--- config.mk ---
export PLATFORM = asap7
export DESIGN_NAME = pipeline_sequencer_flat
export DESIGN_NICKNAME = d
export VERILOG_FILES = /design/src/rtl/pipeline_sequencer_pkg.sv /design/src/rtl/pipeline_sequencer_if.sv /design/src/rtl/pipeline_sequencer_hazard_detect.sv /design/src/rtl/pipeline_sequencer.sv /design/src/flat_wrapper.sv
export SDC_FILE = /design/constraint.sdc
export NUM_CORES = 1
export LEC_CHECK = 0
export ABC_CLOCK_PERIOD_IN_PS = 270
export BUFFER_PORTS_ARGS = -buffer_cell BUFx2_ASAP7_75t_R
export CAP_MARGIN = 20
export CORE_ASPECT_RATIO = 1.25
export CORE_MARGIN = 1.5
export CORE_UTILIZATION = 35
export CORNER = TC
export CTS_BUF_LIST = BUFx2_ASAP7_75t_R
export DETAILED_ROUTE_END_ITERATION = 10
export PLACE_DENSITY = 0.72
export SYNTH_ARGS = -nofsm -noshare
export SYNTH_HDL_FRONTEND = slang
export SYNTH_SLANG_ARGS = --single-unit
export TNS_END_PERCENT = 20
--- constraint.sdc ---
# times in ps, capacitances in fF
create_clock -name i_clk -period 270 [get_ports i_clk]
set_input_delay 13.5 -clock i_clk [delete_from_list [all_inputs] [get_ports i_clk]]
set_output_delay 13.5 -clock i_clk [all_outputs]
set_load 0.5 [all_outputs]
--- src/rtl/pipeline_sequencer_pkg.sv ---
// pipeline_sequencer_pkg
//   Shared definitions for the MIPS pipeline sequencer slice: FSM state
//   encoding, default widths, and the HALT opcode used by the decoder that
//   produces i_halt_detect.
//   Optional feature macro: PIPELINE_SEQ_CYCLE_COUNTER_EN (see pipeline_sequencer.sv).
package pipeline_sequencer_pkg;

   localparam int unsigned DRAIN_CYCLES_DEF = 4;
   localparam int unsigned NB_REG_DEF       = 5;
   localparam int unsigned NB_CNT_DEF       = 32;

   localparam logic [5:0]  HALT_OPCODE      = 6'b111111;

   typedef enum logic [2:0] {
      ST_IDLE  = 3'd0,
      ST_RUN   = 3'd1,
      ST_STEP  = 3'd2,
      ST_DRAIN = 3'd3,
      ST_DONE  = 3'd4
   } state_t;

   // Decoder helper: true when the fetched opcode is HALT.
   function automatic logic is_halt(input logic [5:0] i_opcode);
      return (i_opcode == HALT_OPCODE);
   endfunction

endpackage

--- src/rtl/pipeline_sequencer_if.sv ---
// pipeline_sequencer_if
//   Groups the sequencer's control inputs (start/step/hazard information) and
//   its control outputs (stage write/flush enables, status) into one bundle.
//   Signal prefixes are from the sequencer's point of view.
//   Modports:
//     master - environment side: drives i_*, observes o_*.
//     slave  - sequencer side:   reads i_*, drives o_*.
//   Related macro: PIPELINE_SEQ_CYCLE_COUNTER_EN (controls o_cycle_count).
interface pipeline_sequencer_if
   import pipeline_sequencer_pkg::*;
#(
   parameter int unsigned NB_REG = NB_REG_DEF,
   parameter int unsigned NB_CNT = NB_CNT_DEF
);

   logic              i_start;
   logic              i_mode_step;
   logic              i_step;
   logic              i_halt_detect;
   logic              i_branch_taken;
   logic              i_idex_memread;
   logic [NB_REG-1:0] i_idex_rt;
   logic [NB_REG-1:0] i_ifid_rs;
   logic [NB_REG-1:0] i_ifid_rt;

   logic              o_pipe_enable;
   logic              o_pc_write;
   logic              o_ifid_write;
   logic              o_ifid_flush;
   logic              o_idex_bubble;
   logic              o_done;
   logic [2:0]        o_state;
   logic [NB_CNT-1:0] o_cycle_count;

   modport master (
      output i_start, i_mode_step, i_step, i_halt_detect, i_branch_taken,
             i_idex_memread, i_idex_rt, i_ifid_rs, i_ifid_rt,
      input  o_pipe_enable, o_pc_write, o_ifid_write, o_ifid_flush,
             o_idex_bubble, o_done, o_state, o_cycle_count
   );

   modport slave (
      input  i_start, i_mode_step, i_step, i_halt_detect, i_branch_taken,
             i_idex_memread, i_idex_rt, i_ifid_rs, i_ifid_rt,
      output o_pipe_enable, o_pc_write, o_ifid_write, o_ifid_flush,
             o_idex_bubble, o_done, o_state, o_cycle_count
   );

endinterface

--- src/rtl/pipeline_sequencer_hazard_detect.sv ---
// hazard_detect
//   Combinational load-use hazard comparator. Flags a stall when the
//   instruction in ID/EX is a load whose destination (non-zero) is a source
//   of the instruction currently in IF/ID.
//   Ports:
//     i_idex_memread - ID/EX instruction is a load
//     i_idex_rt      - load destination register
//     i_ifid_rs/rt   - source registers of the IF/ID instruction
//     o_stall        - load-use hazard present
module hazard_detect
   import pipeline_sequencer_pkg::*;
#(
   parameter int unsigned NB_REG = NB_REG_DEF
) (
   input  logic              i_idex_memread,
   input  logic [NB_REG-1:0] i_idex_rt,
   input  logic [NB_REG-1:0] i_ifid_rs,
   input  logic [NB_REG-1:0] i_ifid_rt,
   output logic              o_stall
);

   logic w_rt_nonzero;
   logic w_src_match;

   // $zero is never a real dependency
   assign w_rt_nonzero = (i_idex_rt != '0);
   assign w_src_match  = (i_idex_rt == i_ifid_rs) || (i_idex_rt == i_ifid_rt);
   assign o_stall      = i_idex_memread && w_rt_nonzero && w_src_match;

endmodule

--- src/rtl/pipeline_sequencer.sv ---
// pipeline_sequencer
//   Sequences the 5-stage MIPS pipeline. Issues per-cycle advance enables in
//   continuous or single-step mode, inserts load-use bubbles, flushes IF/ID on
//   taken branches, and drains the pipeline for DRAIN_CYCLES advances after a
//   HALT reaches IF/ID, then reports done.
//   Ports:
//     i_clk   - clock, rising edge
//     i_reset - asynchronous active-high reset
//     bus     - pipeline_sequencer_if.slave: start/step/hazard inputs,
//               PC/IF/ID/ID/EX control outputs, done, state, cycle count
//   Control outputs are Mealy (combinational from state and inputs).
//   Macro PIPELINE_SEQ_CYCLE_COUNTER_EN: when defined, an NB_CNT-bit counter
//   of advanced cycles drives o_cycle_count; otherwise o_cycle_count is 0.
module pipeline_sequencer
   import pipeline_sequencer_pkg::*;
#(
   parameter int unsigned DRAIN_CYCLES = DRAIN_CYCLES_DEF,
   parameter int unsigned NB_REG       = NB_REG_DEF,
   parameter int unsigned NB_CNT       = NB_CNT_DEF
) (
   input  logic                 i_clk,
   input  logic                 i_reset,
   pipeline_sequencer_if.slave  bus
);

   localparam int unsigned DW = (DRAIN_CYCLES > 1) ? $clog2(DRAIN_CYCLES) : 1;
   localparam logic [DW-1:0] DRAIN_INIT = DW'(DRAIN_CYCLES - 1);

   state_t          r_state;
   state_t          w_next_state;
   logic            r_step_mode;
   logic [DW-1:0]   r_drain_cnt;

   logic            w_stall;
   logic            w_adv;
   logic            w_pc_write;
   logic            w_ifid_write;
   logic            w_ifid_flush;
   logic            w_idex_bubble;
   logic            w_drain_load;
   logic            w_start;

   hazard_detect #(
      .NB_REG (NB_REG)
   ) u_hazard_detect (
      .i_idex_memread (bus.i_idex_memread),
      .i_idex_rt      (bus.i_idex_rt),
      .i_ifid_rs      (bus.i_ifid_rs),
      .i_ifid_rt      (bus.i_ifid_rt),
      .o_stall        (w_stall)
   );

   assign w_start = (r_state == ST_IDLE) && bus.i_start;

   // Next-state and Mealy control outputs
   always_comb begin
      w_next_state  = r_state;
      w_adv         = 1'b0;
      w_pc_write    = 1'b0;
      w_ifid_write  = 1'b0;
      w_ifid_flush  = 1'b0;
      w_idex_bubble = 1'b0;
      w_drain_load  = 1'b0;

      case (r_state)
         ST_IDLE: begin
            if (bus.i_start)
               w_next_state = bus.i_mode_step ? ST_STEP : ST_RUN;
         end

         ST_RUN, ST_STEP: begin
            w_adv = (r_state == ST_RUN) || bus.i_step;
            if (w_adv) begin
               if (bus.i_branch_taken) begin
                  // Wrong-path instruction: stall and halt are discarded
                  w_ifid_flush = 1'b1;
                  w_pc_write   = 1'b1;
               end else if (w_stall) begin
                  // HALT (if any) is held in IF/ID and re-seen next cycle
                  w_idex_bubble = 1'b1;
               end else if (bus.i_halt_detect) begin
                  w_ifid_flush = 1'b1;
                  w_drain_load = 1'b1;
                  w_next_state = ST_DRAIN;
               end else begin
                  w_pc_write   = 1'b1;
                  w_ifid_write = 1'b1;
               end
            end
         end

         ST_DRAIN: begin
            // Fetch is frozen while draining; hazard inputs do not apply
            w_adv = r_step_mode ? bus.i_step : 1'b1;
            if (w_adv) begin
               w_ifid_flush = 1'b1;
               if (r_drain_cnt == '0)
                  w_next_state = ST_DONE;
            end
         end

         ST_DONE: begin
            w_next_state = ST_DONE;
         end

         default: begin
            w_next_state = ST_IDLE;
         end
      endcase
   end

   always_ff @(posedge i_clk or posedge i_reset) begin
      if (i_reset) begin
         r_state     <= ST_IDLE;
         r_step_mode <= 1'b0;
         r_drain_cnt <= '0;
      end else begin
         r_state <= w_next_state;
         if (w_start)
            r_step_mode <= bus.i_mode_step;
         if (w_drain_load)
            r_drain_cnt <= DRAIN_INIT;
         else if ((r_state == ST_DRAIN) && w_adv && (r_drain_cnt != '0))
            r_drain_cnt <= r_drain_cnt - DW'(1);
      end
   end

`ifdef PIPELINE_SEQ_CYCLE_COUNTER_EN
   logic [NB_CNT-1:0] r_cycle_count;

   always_ff @(posedge i_clk or posedge i_reset) begin
      if (i_reset)
         r_cycle_count <= '0;
      else if (w_start)
         r_cycle_count <= '0;
      else if (w_adv)
         r_cycle_count <= r_cycle_count + NB_CNT'(1);
   end

   assign bus.o_cycle_count = r_cycle_count;
`else
   assign bus.o_cycle_count = {NB_CNT{1'b0}};
`endif

   assign bus.o_pipe_enable = w_adv;
   assign bus.o_pc_write    = w_pc_write;
   assign bus.o_ifid_write  = w_ifid_write;
   assign bus.o_ifid_flush  = w_ifid_flush;
   assign bus.o_idex_bubble = w_idex_bubble;
   assign bus.o_done        = (r_state == ST_DONE);
   assign bus.o_state       = r_state;

endmodule

--- src/flat_wrapper.sv ---
// flat-port wrapper written by rule: the top's interface ports become plain ports
module pipeline_sequencer_flat import pipeline_sequencer_pkg::*;
#(
   parameter int unsigned DRAIN_CYCLES = DRAIN_CYCLES_DEF,
   parameter int unsigned NB_REG       = NB_REG_DEF,
   parameter int unsigned NB_CNT       = NB_CNT_DEF
)
  (i_clk, i_reset, bus_i_start, bus_i_mode_step, bus_i_step, bus_i_halt_detect, bus_i_branch_taken, bus_i_idex_memread, bus_i_idex_rt, bus_i_ifid_rs, bus_i_ifid_rt, bus_o_pipe_enable, bus_o_pc_write, bus_o_ifid_write, bus_o_ifid_flush, bus_o_idex_bubble, bus_o_done, bus_o_state, bus_o_cycle_count);
  pipeline_sequencer_if #(.NB_REG(NB_REG), .NB_CNT(NB_CNT)) bus_i ();
  input  logic i_clk;
  input  logic i_reset;
  input wire logic [$bits(bus_i.i_start)-1:0] bus_i_start;
  input wire logic [$bits(bus_i.i_mode_step)-1:0] bus_i_mode_step;
  input wire logic [$bits(bus_i.i_step)-1:0] bus_i_step;
  input wire logic [$bits(bus_i.i_halt_detect)-1:0] bus_i_halt_detect;
  input wire logic [$bits(bus_i.i_branch_taken)-1:0] bus_i_branch_taken;
  input wire logic [$bits(bus_i.i_idex_memread)-1:0] bus_i_idex_memread;
  input wire logic [$bits(bus_i.i_idex_rt)-1:0] bus_i_idex_rt;
  input wire logic [$bits(bus_i.i_ifid_rs)-1:0] bus_i_ifid_rs;
  input wire logic [$bits(bus_i.i_ifid_rt)-1:0] bus_i_ifid_rt;
  output wire logic [$bits(bus_i.o_pipe_enable)-1:0] bus_o_pipe_enable;
  output wire logic [$bits(bus_i.o_pc_write)-1:0] bus_o_pc_write;
  output wire logic [$bits(bus_i.o_ifid_write)-1:0] bus_o_ifid_write;
  output wire logic [$bits(bus_i.o_ifid_flush)-1:0] bus_o_ifid_flush;
  output wire logic [$bits(bus_i.o_idex_bubble)-1:0] bus_o_idex_bubble;
  output wire logic [$bits(bus_i.o_done)-1:0] bus_o_done;
  output wire logic [$bits(bus_i.o_state)-1:0] bus_o_state;
  output wire logic [$bits(bus_i.o_cycle_count)-1:0] bus_o_cycle_count;
  assign bus_i.i_start = bus_i_start;
  assign bus_i.i_mode_step = bus_i_mode_step;
  assign bus_i.i_step = bus_i_step;
  assign bus_i.i_halt_detect = bus_i_halt_detect;
  assign bus_i.i_branch_taken = bus_i_branch_taken;
  assign bus_i.i_idex_memread = bus_i_idex_memread;
  assign bus_i.i_idex_rt = bus_i_idex_rt;
  assign bus_i.i_ifid_rs = bus_i_ifid_rs;
  assign bus_i.i_ifid_rt = bus_i_ifid_rt;
  assign bus_o_pipe_enable = bus_i.o_pipe_enable;
  assign bus_o_pc_write = bus_i.o_pc_write;
  assign bus_o_ifid_write = bus_i.o_ifid_write;
  assign bus_o_ifid_flush = bus_i.o_ifid_flush;
  assign bus_o_idex_bubble = bus_i.o_idex_bubble;
  assign bus_o_done = bus_i.o_done;
  assign bus_o_state = bus_i.o_state;
  assign bus_o_cycle_count = bus_i.o_cycle_count;
  pipeline_sequencer #(.DRAIN_CYCLES(DRAIN_CYCLES), .NB_REG(NB_REG), .NB_CNT(NB_CNT)) u_core (.i_clk(i_clk), .i_reset(i_reset), .bus(bus_i));
endmodule
# Word level (Yosys, flattened, before mapping)
# Cells that the tools add are included.
# Widths: inputs -> output; s select.
# totals
word_cells,65
out_inout_bits,41
register_bits,6
inputBits,23
# classes
reduce_logical,14
mux,34
eq_ne,13
add_sub_neg,1
# op_table
op,n
$mux 1,21
$mux 3,7
$pmux 3 s4,1
$eq 5x5->1,2
$ne 2x2->1 const B,4
$reduce_and 7->1,1
$eq 3x2->1 const B,2
$mux 2,3
$ne 2x1->1 const B,3
$logic_and 1x1->1,5
$reduce_bool 5->1,1
$pmux 1 s2,2
$reduce_bool 2->1,2
$eq 3x1->1 const B,1
$eq 3x3->1 const B,1
$logic_not 3->1,1
$logic_not 2->1,1
$logic_or 1x1->1,2
$reduce_or 2->1,1
$sub 2x1->2 const B,1

# Depth between registers and ports, before layout
# Gate-level depths: netlist of the first run.
# logic_depth
ltp_word,8
ltp_mapped,6
ltp_nobuf,5

# Modules after synthesis
# From an unflattened synthesis of the first run, not the netlist that was laid out.
# hier_totals
cells_unflattened,108
area_unflattened_um2,11.679
# by_module_without_submodules
mod,seq_area_each_um2,area_per_inst_um2,cells_each,instances
pipeline_sequencer,2.274,9.506,94,1
hazard_detect,0.000,2.172,14,1

# Least setup slack after synthesis of the first run
# No wires, ideal clock.
# synth_timing
path_type,register -> register
from,register u_core.r_drain_cnt[0]
to,register u_core.r_state[0] (netlist: u_core.bus.o_state[0])
stages_incl_launch_ff,6
path_buffers,0
slack_ps,28.3
arrival_ps,233.3
setup_time_ps,8.4
period_less_slack_ps,241.7
required_time_ps,261.6
path_cell_list,DFFASRHQNx1 > OA211x2 > OR4x1 > AND2x2 > AO32x1 > OA21x2
# synth_via
elab_chain_len,3
# synth_lines
element,line,source
from (decl),pipeline_sequencer.sv:32,logic [DW-1:0] r_drain_cnt;
from (signal assigned),pipeline_sequencer.sv:124,r_drain_cnt <= r_drain_cnt - DW'(1);
$logic_not 2->1,pipeline_sequencer.sv:97,if (r_drain_cnt == '0)
$ne 2x1->1 (no line),n/a,
$reduce_and 7->1 (no line),n/a,
to (signal assigned),pipeline_sequencer.sv:118,r_state <= w_next_state;
to (decl),pipeline_sequencer.sv:29,state_t r_state;
# Every way passes these cells.
# A chain may end at the register's enable or synchronous reset.

# Final worst setup path of the first run
# layout_timing
from,register u_core.r_state[0] (netlist: u_core.bus.o_state[0])
to,output bus_o_ifid_write
# layout_via
elab_chain_len,4
elab_cells_between_ends,6
cone_classes,2 x eq/ne; 2 x mux; 2 x reduce/logical
# layout_lines
element,line,source
$eq 3x1->1,"pipeline_sequencer.sv:65, pipeline_sequencer.sv:72",
$logic_or 1x1->1,pipeline_sequencer.sv:72,w_adv = (r_state == ST_RUN) || bus.i_step;
$mux 1,pipeline_sequencer.sv:73,if (w_adv) begin
$mux 1 (*),pipeline_sequencer.sv:65,case (r_state)
to (decl),flat_wrapper.sv:23,output wire logic [$bits(bus_i.o_ifid_write)-1:0] bus_o_ifid_write;
# Every way passes the cells marked *; elsewhere a longest branch is shown, timed or not.

==> qor.yml, run 1 <==
max-vdd-ir-drop_uv: 9520
clkSlewWorstSetupHoldPaths_ps: 13
yosysTopAreaCellShare: 0.210
drt_iter0_drc: 15
finalHoldViolCount: 0
fp.dieH_um: 9.39
rows: 23
period_minus_slack_ps: 262
slew_headroom: 0.777
nets: 173
nFillCells: 193
vias: 917
syn_inst: 105
route.m3.wl_um: 157
clk_latency_ps: 36
htreeDepth: 1
setup_viol: 0
drt-vias-per-instance: 4.73
syn_area_um2: 11.4
critPathKind: "reg2out"
rsz0062_at_grt: "false"
r2r_cells: 5
async_flop_share: 1.00
area_delta_synth_final_pct: 33.2
wl_m2_um: 81
antenna_cells: 0
clock_skew_ps: 1.80
cp.required_ps: 257
synth.most_common_cell: "BUFx2"
cts_root_buf: "BUFx2"
place_inst: 185
track_usage: 0.0471
drcViolationCount: 0
p_per_area_nw_per_um2: 17600
rrSetupSlack_ps: 25
cts_buffers: 3
drive_gt1_frac: 0.480
ys_seq_area_frac: 0.199
rr_endpoint: "u_core.bus.o_state[0]"
dp_hpwl_um: 265
design.core.area_um2: 31.5
synth.distinct_cells: 24
fmax_ghz: 3.82
maxCapViolCount: 0
fp.dieArea_um2: 76.2
ys_top_cells_by_area: "BUFx2 21%, DFFASRHQNx1 20%, XOR2x2 14%"
worst_pin_slew_ps: 71.5
first_pass_iters: 4
cts_sinks: 6
cts_tree: "done"
drv_slew: 0
p_leak_nw: 10.1
antenna_left: 0
register_area_um2: 2.27
wl_per_cell_um: 1.51
finalCritPeriodShare: 0.970
syn_avg_cell_area_um2: 0.109
yosysTopAreaCell: "BUFx2"
grt_first_pass_wirelength_um: 457
grt_overflow_total: 0
finalWirelength_um: 293
arrival_ps: 248
fin_cells: 194
grt_start_max_net_pins: 8
ys_ff_latch: 6
yosys_warnings: 1
clockBufferDepth: 2
synth_commonest_cells: "33 x BUFx2, 10 x XOR2x2, 7 x AND2x2"
hold_path_class: "in2async"
route.m4.wl_um: 36
grt_pass1_vias: 964
start_util: 0.363
gp_routability_congestion: 0.539
status: "completed"
ios: 64
die_w_um: 8.11
reg2reg_from: "u_core.r_drain_cnt[1]"
multi_input_area_um2: 6.31
path_max_fanout: 6
synth_ff_type: "DFFASRHQNx1"
setup_tns_ps: 0
cp-end-kind: "output port"
hold_ws_ps: 2.58
start_kind: "flop"
io_buffers: 31
-- flip-flops by register name (all words and copies together), names as in the netlist --
| signal | cells |
|---|---|
| u_core.r_step_mode | 1 |
| u_core.bus.o_state | 3 |
| u_core.r_drain_cnt | 2 |
-- repair_timing --
action                                  4_1_cts  5_1_grt
resized for setup                             1        2
hold buffers                                  1        0
endpoints found under the setup margin        2        1
endpoints found under the hold margin         6        0
setup buffers                                 2        3
-- cell usage in the layout (no fill, tap or decap), drive strengths merged --
cell type	netlist	final
AO221	1	1
XOR2	11	11
OR4	2	2
AND2	7	7
NOR2	2	2
AO32	1	1
OA211	1	1
AOI21	4	4
OA21	6	6
AND4	1	1
BUF	34	41
OR5	3	3
AO31	1	1
OR2	1	1
NAND2	4	4
TIELO	1	32
TIEHI	1	6
AO21	5	5
INV	9	9
DFFASRHQN	6	6
AND3	4	4
-- metrics by stage --
stage / power (W) / area, um^2 / utilization / setup slack, ps
3_5_place_dp: 0.000218 / 14.2 / 0.451 / 19.3
3_3_place_gp: 0.000216 / 14.2 / 0.451 / 22.5
2_1_floorplan: 0.000188 / 13.0 / - / 28.3
6_report: 0.000268 / 15.2 / 0.483 / 8.22
5_1_grt: 0.000280 / 15.2 / 0.483 / 0.606
4_1_cts: 0.000252 / 14.8 / 0.469 / 0.455
-- worst max-delay path by stage --
stage                                startpoint                     to
after CTS                 u_core.bus.o_state[1]       bus_o_ifid_write
after detailed placement  u_core.bus.o_state[1]  u_core.r_drain_cnt[0]
after global placement    u_core.bus.o_state[1]       bus_o_ifid_write
after floorplan           u_core.r_drain_cnt[0]  u_core.bus.o_state[0]
final                     u_core.bus.o_state[0]       bus_o_ifid_write
after global routing      u_core.bus.o_state[0]       bus_o_ifid_write
-- worst max-delay path, cell delays in order, from the launching register on --
cell and delay [ps]:
DFFASRHQNx1 60, BUFx6f 25, INVx2 12, AO31x2 25, AND3x4 31, AND2x4 21
AND2x2 19, BUFx2 17
-- power breakdown --
| part | switching (W) | leakage [nW] | internal [W] |
|---|---|---|---|
| Clock | 0.00000968 | 0.205 | 0.0000113 |
| Combinational | 0.0000786 | 8.85 | 0.000112 |
| Sequential | 0.0000108 | 1.06 | 0.0000449 |
-- kinds of logic after synthesis --
group                  after synthesis  synth area share
buffers and inverters               43             0.256
AND/OR/NAND/NOR                     24             0.195
AO/OA/AOI/OAI                       19             0.186
XOR/XNOR                            11             0.156
flip-flops                           6             0.199
other                                2           0.00765
-- layer usage --
layer / vias up / GRT usage / share of wire
M5: 0 / 0.0190 / 0.058
M4: 40 / 0.0324 / 0.12
M1: 360 / - / -
M2: 433 / 0.0715 / 0.28
M7: - / 0 / 0
M6: 0 / 0 / 0
M3: 84 / 0.106 / 0.54
-- layout make-up --
type / count / area share
Clock buffer: 3 / 0.0144
Inverter: 9 / 0.0287
Multi-Input combinational cell: 54 / 0.415
Sequential cell: 6 / 0.149
Tap cell: 46 / 0.0881
Tie cell: 38 / 0.109
Timing Repair Buffer: 38 / 0.195
(Power assumes the default switching activity.)
==> inputs of run 2 (changes only) <==
--- a/config.mk
+++ b/config.mk
@@ -14,7 +14,7 @@
 export CORNER = TC
 export CTS_BUF_LIST = BUFx2_ASAP7_75t_R
 export DETAILED_ROUTE_END_ITERATION = 10
-export PLACE_DENSITY = 0.72
+export PLACE_DENSITY = 0.75
 export SYNTH_ARGS = -nofsm -noshare
 export SYNTH_HDL_FRONTEND = slang
 export SYNTH_SLANG_ARGS = --single-unit
==> run 2 against run 1 <==
Sequential share of layout area stayed put. Sequential power rose by 10%. Sequential cell count stayed put. Register-to-register slack got worse by 3 ps. Die area unchanged. Clock-buffer cell count is the same. Global-route usage fell by 0.20 points. Critical path type unchanged. Wire length shrank 3.4%. Core utilization did not move. Final cell count up 0.52%. Clock power about the same.
==> qor.yml, run 2 (synthesized netlist as in run 1, its figures left out) <==
timing.final.ws_setup_ps: 6.82
fp.dieH_um: 9.39
maxCapViolCount: 0
worst_pin_slew_ps: 74.1
p_per_area_nw_per_um2: 17800
setup_viol: 0
track_usage: 0.0452
period_minus_slack_ps: 263
die_w_um: 8.11
drt-vias-per-instance: 4.69
dp_hpwl_um: 268
drv_slew: 0
fmax_ghz: 3.80
antenna_cells: 0
cts_sinks: 6
clock_skew_ps: 1.71
path_max_fanout: 5
design.core.area_um2: 31.5
wl_per_cell_um: 1.45
cts_tree: "done"
dpl_cell_area_um2: 14.3
rsz0062_at_grt: "true"
finalHoldViolCount: 0
drive_gt1_frac: 0.483
first_pass_iters: 2
rows: 23
route.m4.wl_um: 28
io_buffers: 31
finalWirelength_um: 283
finalCritPeriodShare: 0.975
final_area_um2: 15.2
slowest_stage: "DFFASRHQNx1"
grt_start_max_net_pins: 7
status: "completed"
path_buf_inv: 1
slew_headroom: 0.768
grt_pass1_vias: 928
largest_reg_flops: 3
drcViolationCount: 0
final_cell_mix: "33 x BUFx2, 32 x TIELOx1, 10 x XOR2x2"
critPathKind: "reg2out"
arrival_ps: 250
cp-end-kind: "output port"
grt_first_pass_wirelength_um: 434
area_delta_synth_final_pct: 33.2
start_util: 0.363
drt_iter0_drc: 15
p_leak_nw: 10.2
max-vdd-ir-drop_uv: 7140
mostFrequentLayoutCell: "BUFx2"
ios: 64
clockBufferDepth: 2
hold_path_class: "in2async"
max_stage_delay_ps: 78
cts_buffers: 3
crit_chain: "XOR2x2 -> AND3x4 -> AND2x4 -> AND2x2 -> BUFx3"
pre_cts_slack_ps: 24.7
critical-path-top-delay-family: "flip-flops"
wl_m2_um: 79
route.m3.wl_um: 156
cp.required_ps: 257
nets: 174
gp_routability_congestion: 0.537
start_kind: "flop"
clkSlewWorstSetupHoldPaths_ps: 13
antenna_left: 0
htreeDepth: 1
fp.dieArea_um2: 76.2
cts_root_buf: "BUFx2"
grt_overflow_total: 0
clk_latency_ps: 36
vias: 915
run 2: cell types whose count changed in the layout (fill, tap and decap cells not counted):
cell,change
BUFx3,+5
BUFx2,-2
BUFx6f,-2
run 2: worst paths after layout:
kind                                             from               endpoint  slack (ps)  cells after the start
min in group i_clk                    bus_i_mode_step     u_core.r_step_mode           6                      2
worst min-delay path                          i_reset  u_core.bus.o_state[1]           3                      3
worst max-delay path            u_core.bus.o_state[0]       bus_o_ifid_write           7                      5
worst min register to register     u_core.r_step_mode     u_core.r_step_mode          76                      2
worst max register to register  u_core.r_drain_cnt[1]  u_core.bus.o_state[0]          22                      5
max in group asynchronous                     i_reset     u_core.r_step_mode         254                      3
run 2: routing by layer:
layer | vias up | GRT usage | part of all wire
M1 | 363 | - | -
M2 | 435 | 0.0601 | 0.28
M3 | 75 | 0.112 | 0.55
M4 | 42 | 0.0303 | 0.099
M5 | 0 | 0.0152 | 0.067
M6 | 0 | 0 | 0
M7 | - | 0 | 0
run 2: per-stage QoR:
| stage | total power [W] | instances | setup TNS (ps) | hold WS [ps] | utilization |
|---|---|---|---|---|---|
| after floorplan | 0.000188 | 141 | 0 | 5.05 | - |
| after global placement | 0.000220 | 186 | 0 | 25.6 | 0.453 |
| after detailed placement | 0.000222 | 186 | 0 | 25.7 | 0.453 |
| after CTS | 0.000254 | 192 | 0 | 3.20 | 0.472 |
| after global routing | 0.000282 | 195 | -1.15 | 3.45 | 0.483 |
| final | 0.000271 | 195 | 0 | 2.58 | 0.483 |
run 2: what timing repair did:
item / CTS / global route
setup endpoints to repair: 1 / 3
pin swaps: 1 / 2
resized for setup: 2 / 3
hold buffers: 1 / 0
hold endpoints to repair: 6 / 0
setup buffers: 2 / 3
run 2: layout make-up:
type,count,area (um^2)
tie,38,1.66
inverter,9,0.437
multi-input combinational,54,6.31
sequential,6,2.27
tap,46,1.34
clock buffer,3,0.219
timing repair buffer,39,2.97
fill,196,16.3
run 2: worst min-delay path, delay by kind of cell:
family / cells / cell delay, ps
buffers and inverters: 3 / 54
run 2: power by group:
part	internal, W	switching, W	total [W]	leakage [nW]
sequential	0.0000449	0.0000164	0.0000614	1.06
combinational	0.000115	0.0000735	0.000188	8.89
clock	0.0000113	0.00000956	0.0000208	0.205
total	0.000171	0.0000994	0.000271	10.2
==> inputs of run 3 (changes only) <==
--- a/config.mk
+++ b/config.mk
@@ -5,7 +5,7 @@
 export SDC_FILE = /design/constraint.sdc
 export NUM_CORES = 1
 export LEC_CHECK = 0
-export ABC_CLOCK_PERIOD_IN_PS = 270
+export ABC_CLOCK_PERIOD_IN_PS = 316
 export BUFFER_PORTS_ARGS = -buffer_cell BUFx2_ASAP7_75t_R
 export CAP_MARGIN = 20
 export CORE_ASPECT_RATIO = 1.25
==> constraint.sdc (replaced) <==
# times in ps, capacitances in fF
create_clock -name i_clk -period 316 [get_ports i_clk]
set_input_delay 15.8 -clock i_clk [delete_from_list [all_inputs] [get_ports i_clk]]
set_output_delay 15.8 -clock i_clk [all_outputs]
set_load 0.5 [all_outputs]
==> run 3 against run 2 <==
Clock-buffer cell count unchanged. Core utilization is 2.6 points lower. Combinational power shrank 32%. Final cell count down 3.6%. Power shrank 26%. Final area shrank 5.4%. Critical path type unchanged.
==> qor.yml, run 3 (synthesized netlist as in run 1, its figures left out) <==
status: "completed"
io_buffers: 31
cts_resized: 0
htreeDepth: 1
grt_pass1_vias: 936
gp_routability_congestion: 0.544
fp.dieArea_um2: 76.2
fmax_ghz: 3.48
grt_first_pass_wirelength_um: 436
area_delta_synth_final_pct: 26.0
path_max_fanout: 6
drt_iter0_drc: 15
arrival_ps: 272
worst_pin_slew_ps: 70.2
setup_viol: 0
crit_chain: "INVx2 -> AO31x2 -> AND3x1 -> AND2x2 -> AND2x2 -> BUFx2"
mostFrequentLayoutCell: "BUFx2"
antenna_left: 0
cts_buffers: 3
critPathKind: "reg2out"
track_usage: 0.0448
fp.dieH_um: 9.39
setup_tns_ps: 0
path_buf_inv: 2
hold_ws_ps: 5.23
drive_gt1_frac: 0.451
r2r_cells: 5
max_stage_delay_ps: 83
drv_slew: 0
clkSlewWorstSetupHoldPaths_ps: 13
p_leak_nw: 9.05
cts_tree: "done"
power.total_w: 0.000201
grt_overflow_total: 0
clockBufferDepth: 2
design.core.area_um2: 31.5
finalCritPeriodShare: 0.910
pre_cts_slack_ps: 65.0
first_pass_iters: 3
reg2reg_from: "u_core.r_drain_cnt[0]"
drt-vias-per-instance: 4.72
nets: 167
start_kind: "flop"
postCtsSetupBuffers: 0
finalHoldViolCount: 0
vias: 887
rsz0062_at_grt: "false"
cp-end-kind: "output port"
final_cell_mix: "35 x BUFx2, 32 x TIELOx1, 10 x XOR2x2"
slowest_stage: "DFFASRHQNx1"
wl_m2_um: 65
grt_start_max_net_pins: 8
timing.final.ws_setup_ps: 28.5
finalWirelength_um: 275
maxCapViolCount: 0
period_minus_slack_ps: 288
hold_path_class: "in2async"
clk_latency_ps: 36
drcViolationCount: 0
p_per_area_nw_per_um2: 13900
cts_sinks: 6
dp_hpwl_um: 259
max-vdd-ir-drop_uv: 5020
rows: 23
nFillCells: 191
route.m4.wl_um: 41
cts_root_buf: "BUFx2"
wl_per_cell_um: 1.46
cp.required_ps: 300
critical-path-top-delay-family: "simple AND/OR/NAND/NOR gates"
rrSetupSlack_ps: 60
die_w_um: 8.11
ios: 64
antenna_cells: 0
rr_endpoint: "u_core.bus.o_state[1]"
start_util: 0.363
largest_reg_flops: 3
cpMostUsedCell: "AND2x2"
clock_skew_ps: 1.50
route.m3.wl_um: 145
slew_headroom: 0.780
run 3: layout make-up:
class / count / area, um^2 / share of cell area
Timing Repair Buffer: 32 / 2.33 / 0.162
Tie cell: 38 / 1.66 / 0.115
Sequential cell: 6 / 2.27 / 0.158
Clock buffer: 3 / 0.219 / 0.0152
Tap cell: 46 / 1.34 / 0.0931
Inverter: 9 / 0.437 / 0.0304
Multi-Input combinational cell: 54 / 6.14 / 0.426
run 3: how the worst max path moves through the flow:
stage,slack [ps],start,depth (start not counted),end
5_1_grt,20,u_core.bus.o_state[0],6,bus_o_ifid_write
4_1_cts,29,u_core.bus.o_state[1],5,bus_o_ifid_write
6_report,28,u_core.bus.o_state[0],6,bus_o_ifid_write
3_3_place_gp,65,u_core.r_drain_cnt[0],5,u_core.bus.o_state[1]
3_5_place_dp,65,u_core.r_drain_cnt[0],5,u_core.bus.o_state[0]
2_1_floorplan,74,u_core.r_drain_cnt[0],5,u_core.bus.o_state[0]
run 3: per-layer routing:
metal | share of wire | track usage | vias to the layer above
M1 | - | - | 348
M6 | 0 | 0 | 0
M3 | 0.53 | 0.104 | 84
M7 | 0 | 0 | -
M5 | 0.080 | 0.0179 | 0
M4 | 0.15 | 0.0372 | 41
M2 | 0.24 | 0.0588 | 414
run 3: worst register-to-register path: stages (launching register included):
cell	delay, ps
DFFASRHQNx1	72
OA211x2	51
OR4x1	41
AND2x2	23
AO32x1	35
OA21x2	28
run 3: per-stage QoR:
| stage | area [um^2] | utilization | instances |
|---|---|---|---|
| after floorplan | 13.0 | - | 141 |
| after global placement | 14.1 | 0.448 | 184 |
| after detailed placement | 14.1 | 0.448 | 184 |
| after CTS | 14.4 | 0.457 | 188 |
| after global routing | 14.4 | 0.457 | 188 |
| final | 14.4 | 0.457 | 188 |
run 3: repair_timing:
item                       4_1_cts  5_1_grt
setup endpoints to repair        0        0
hold buffers                     1        0
hold endpoints to repair         6        0
run 3: report_power, final:
part / switching [W] / internal [W]
logic: 0.0000520 / 0.0000747
registers: 0.0000177 / 0.0000384
clock network: 0.00000828 / 0.00000964
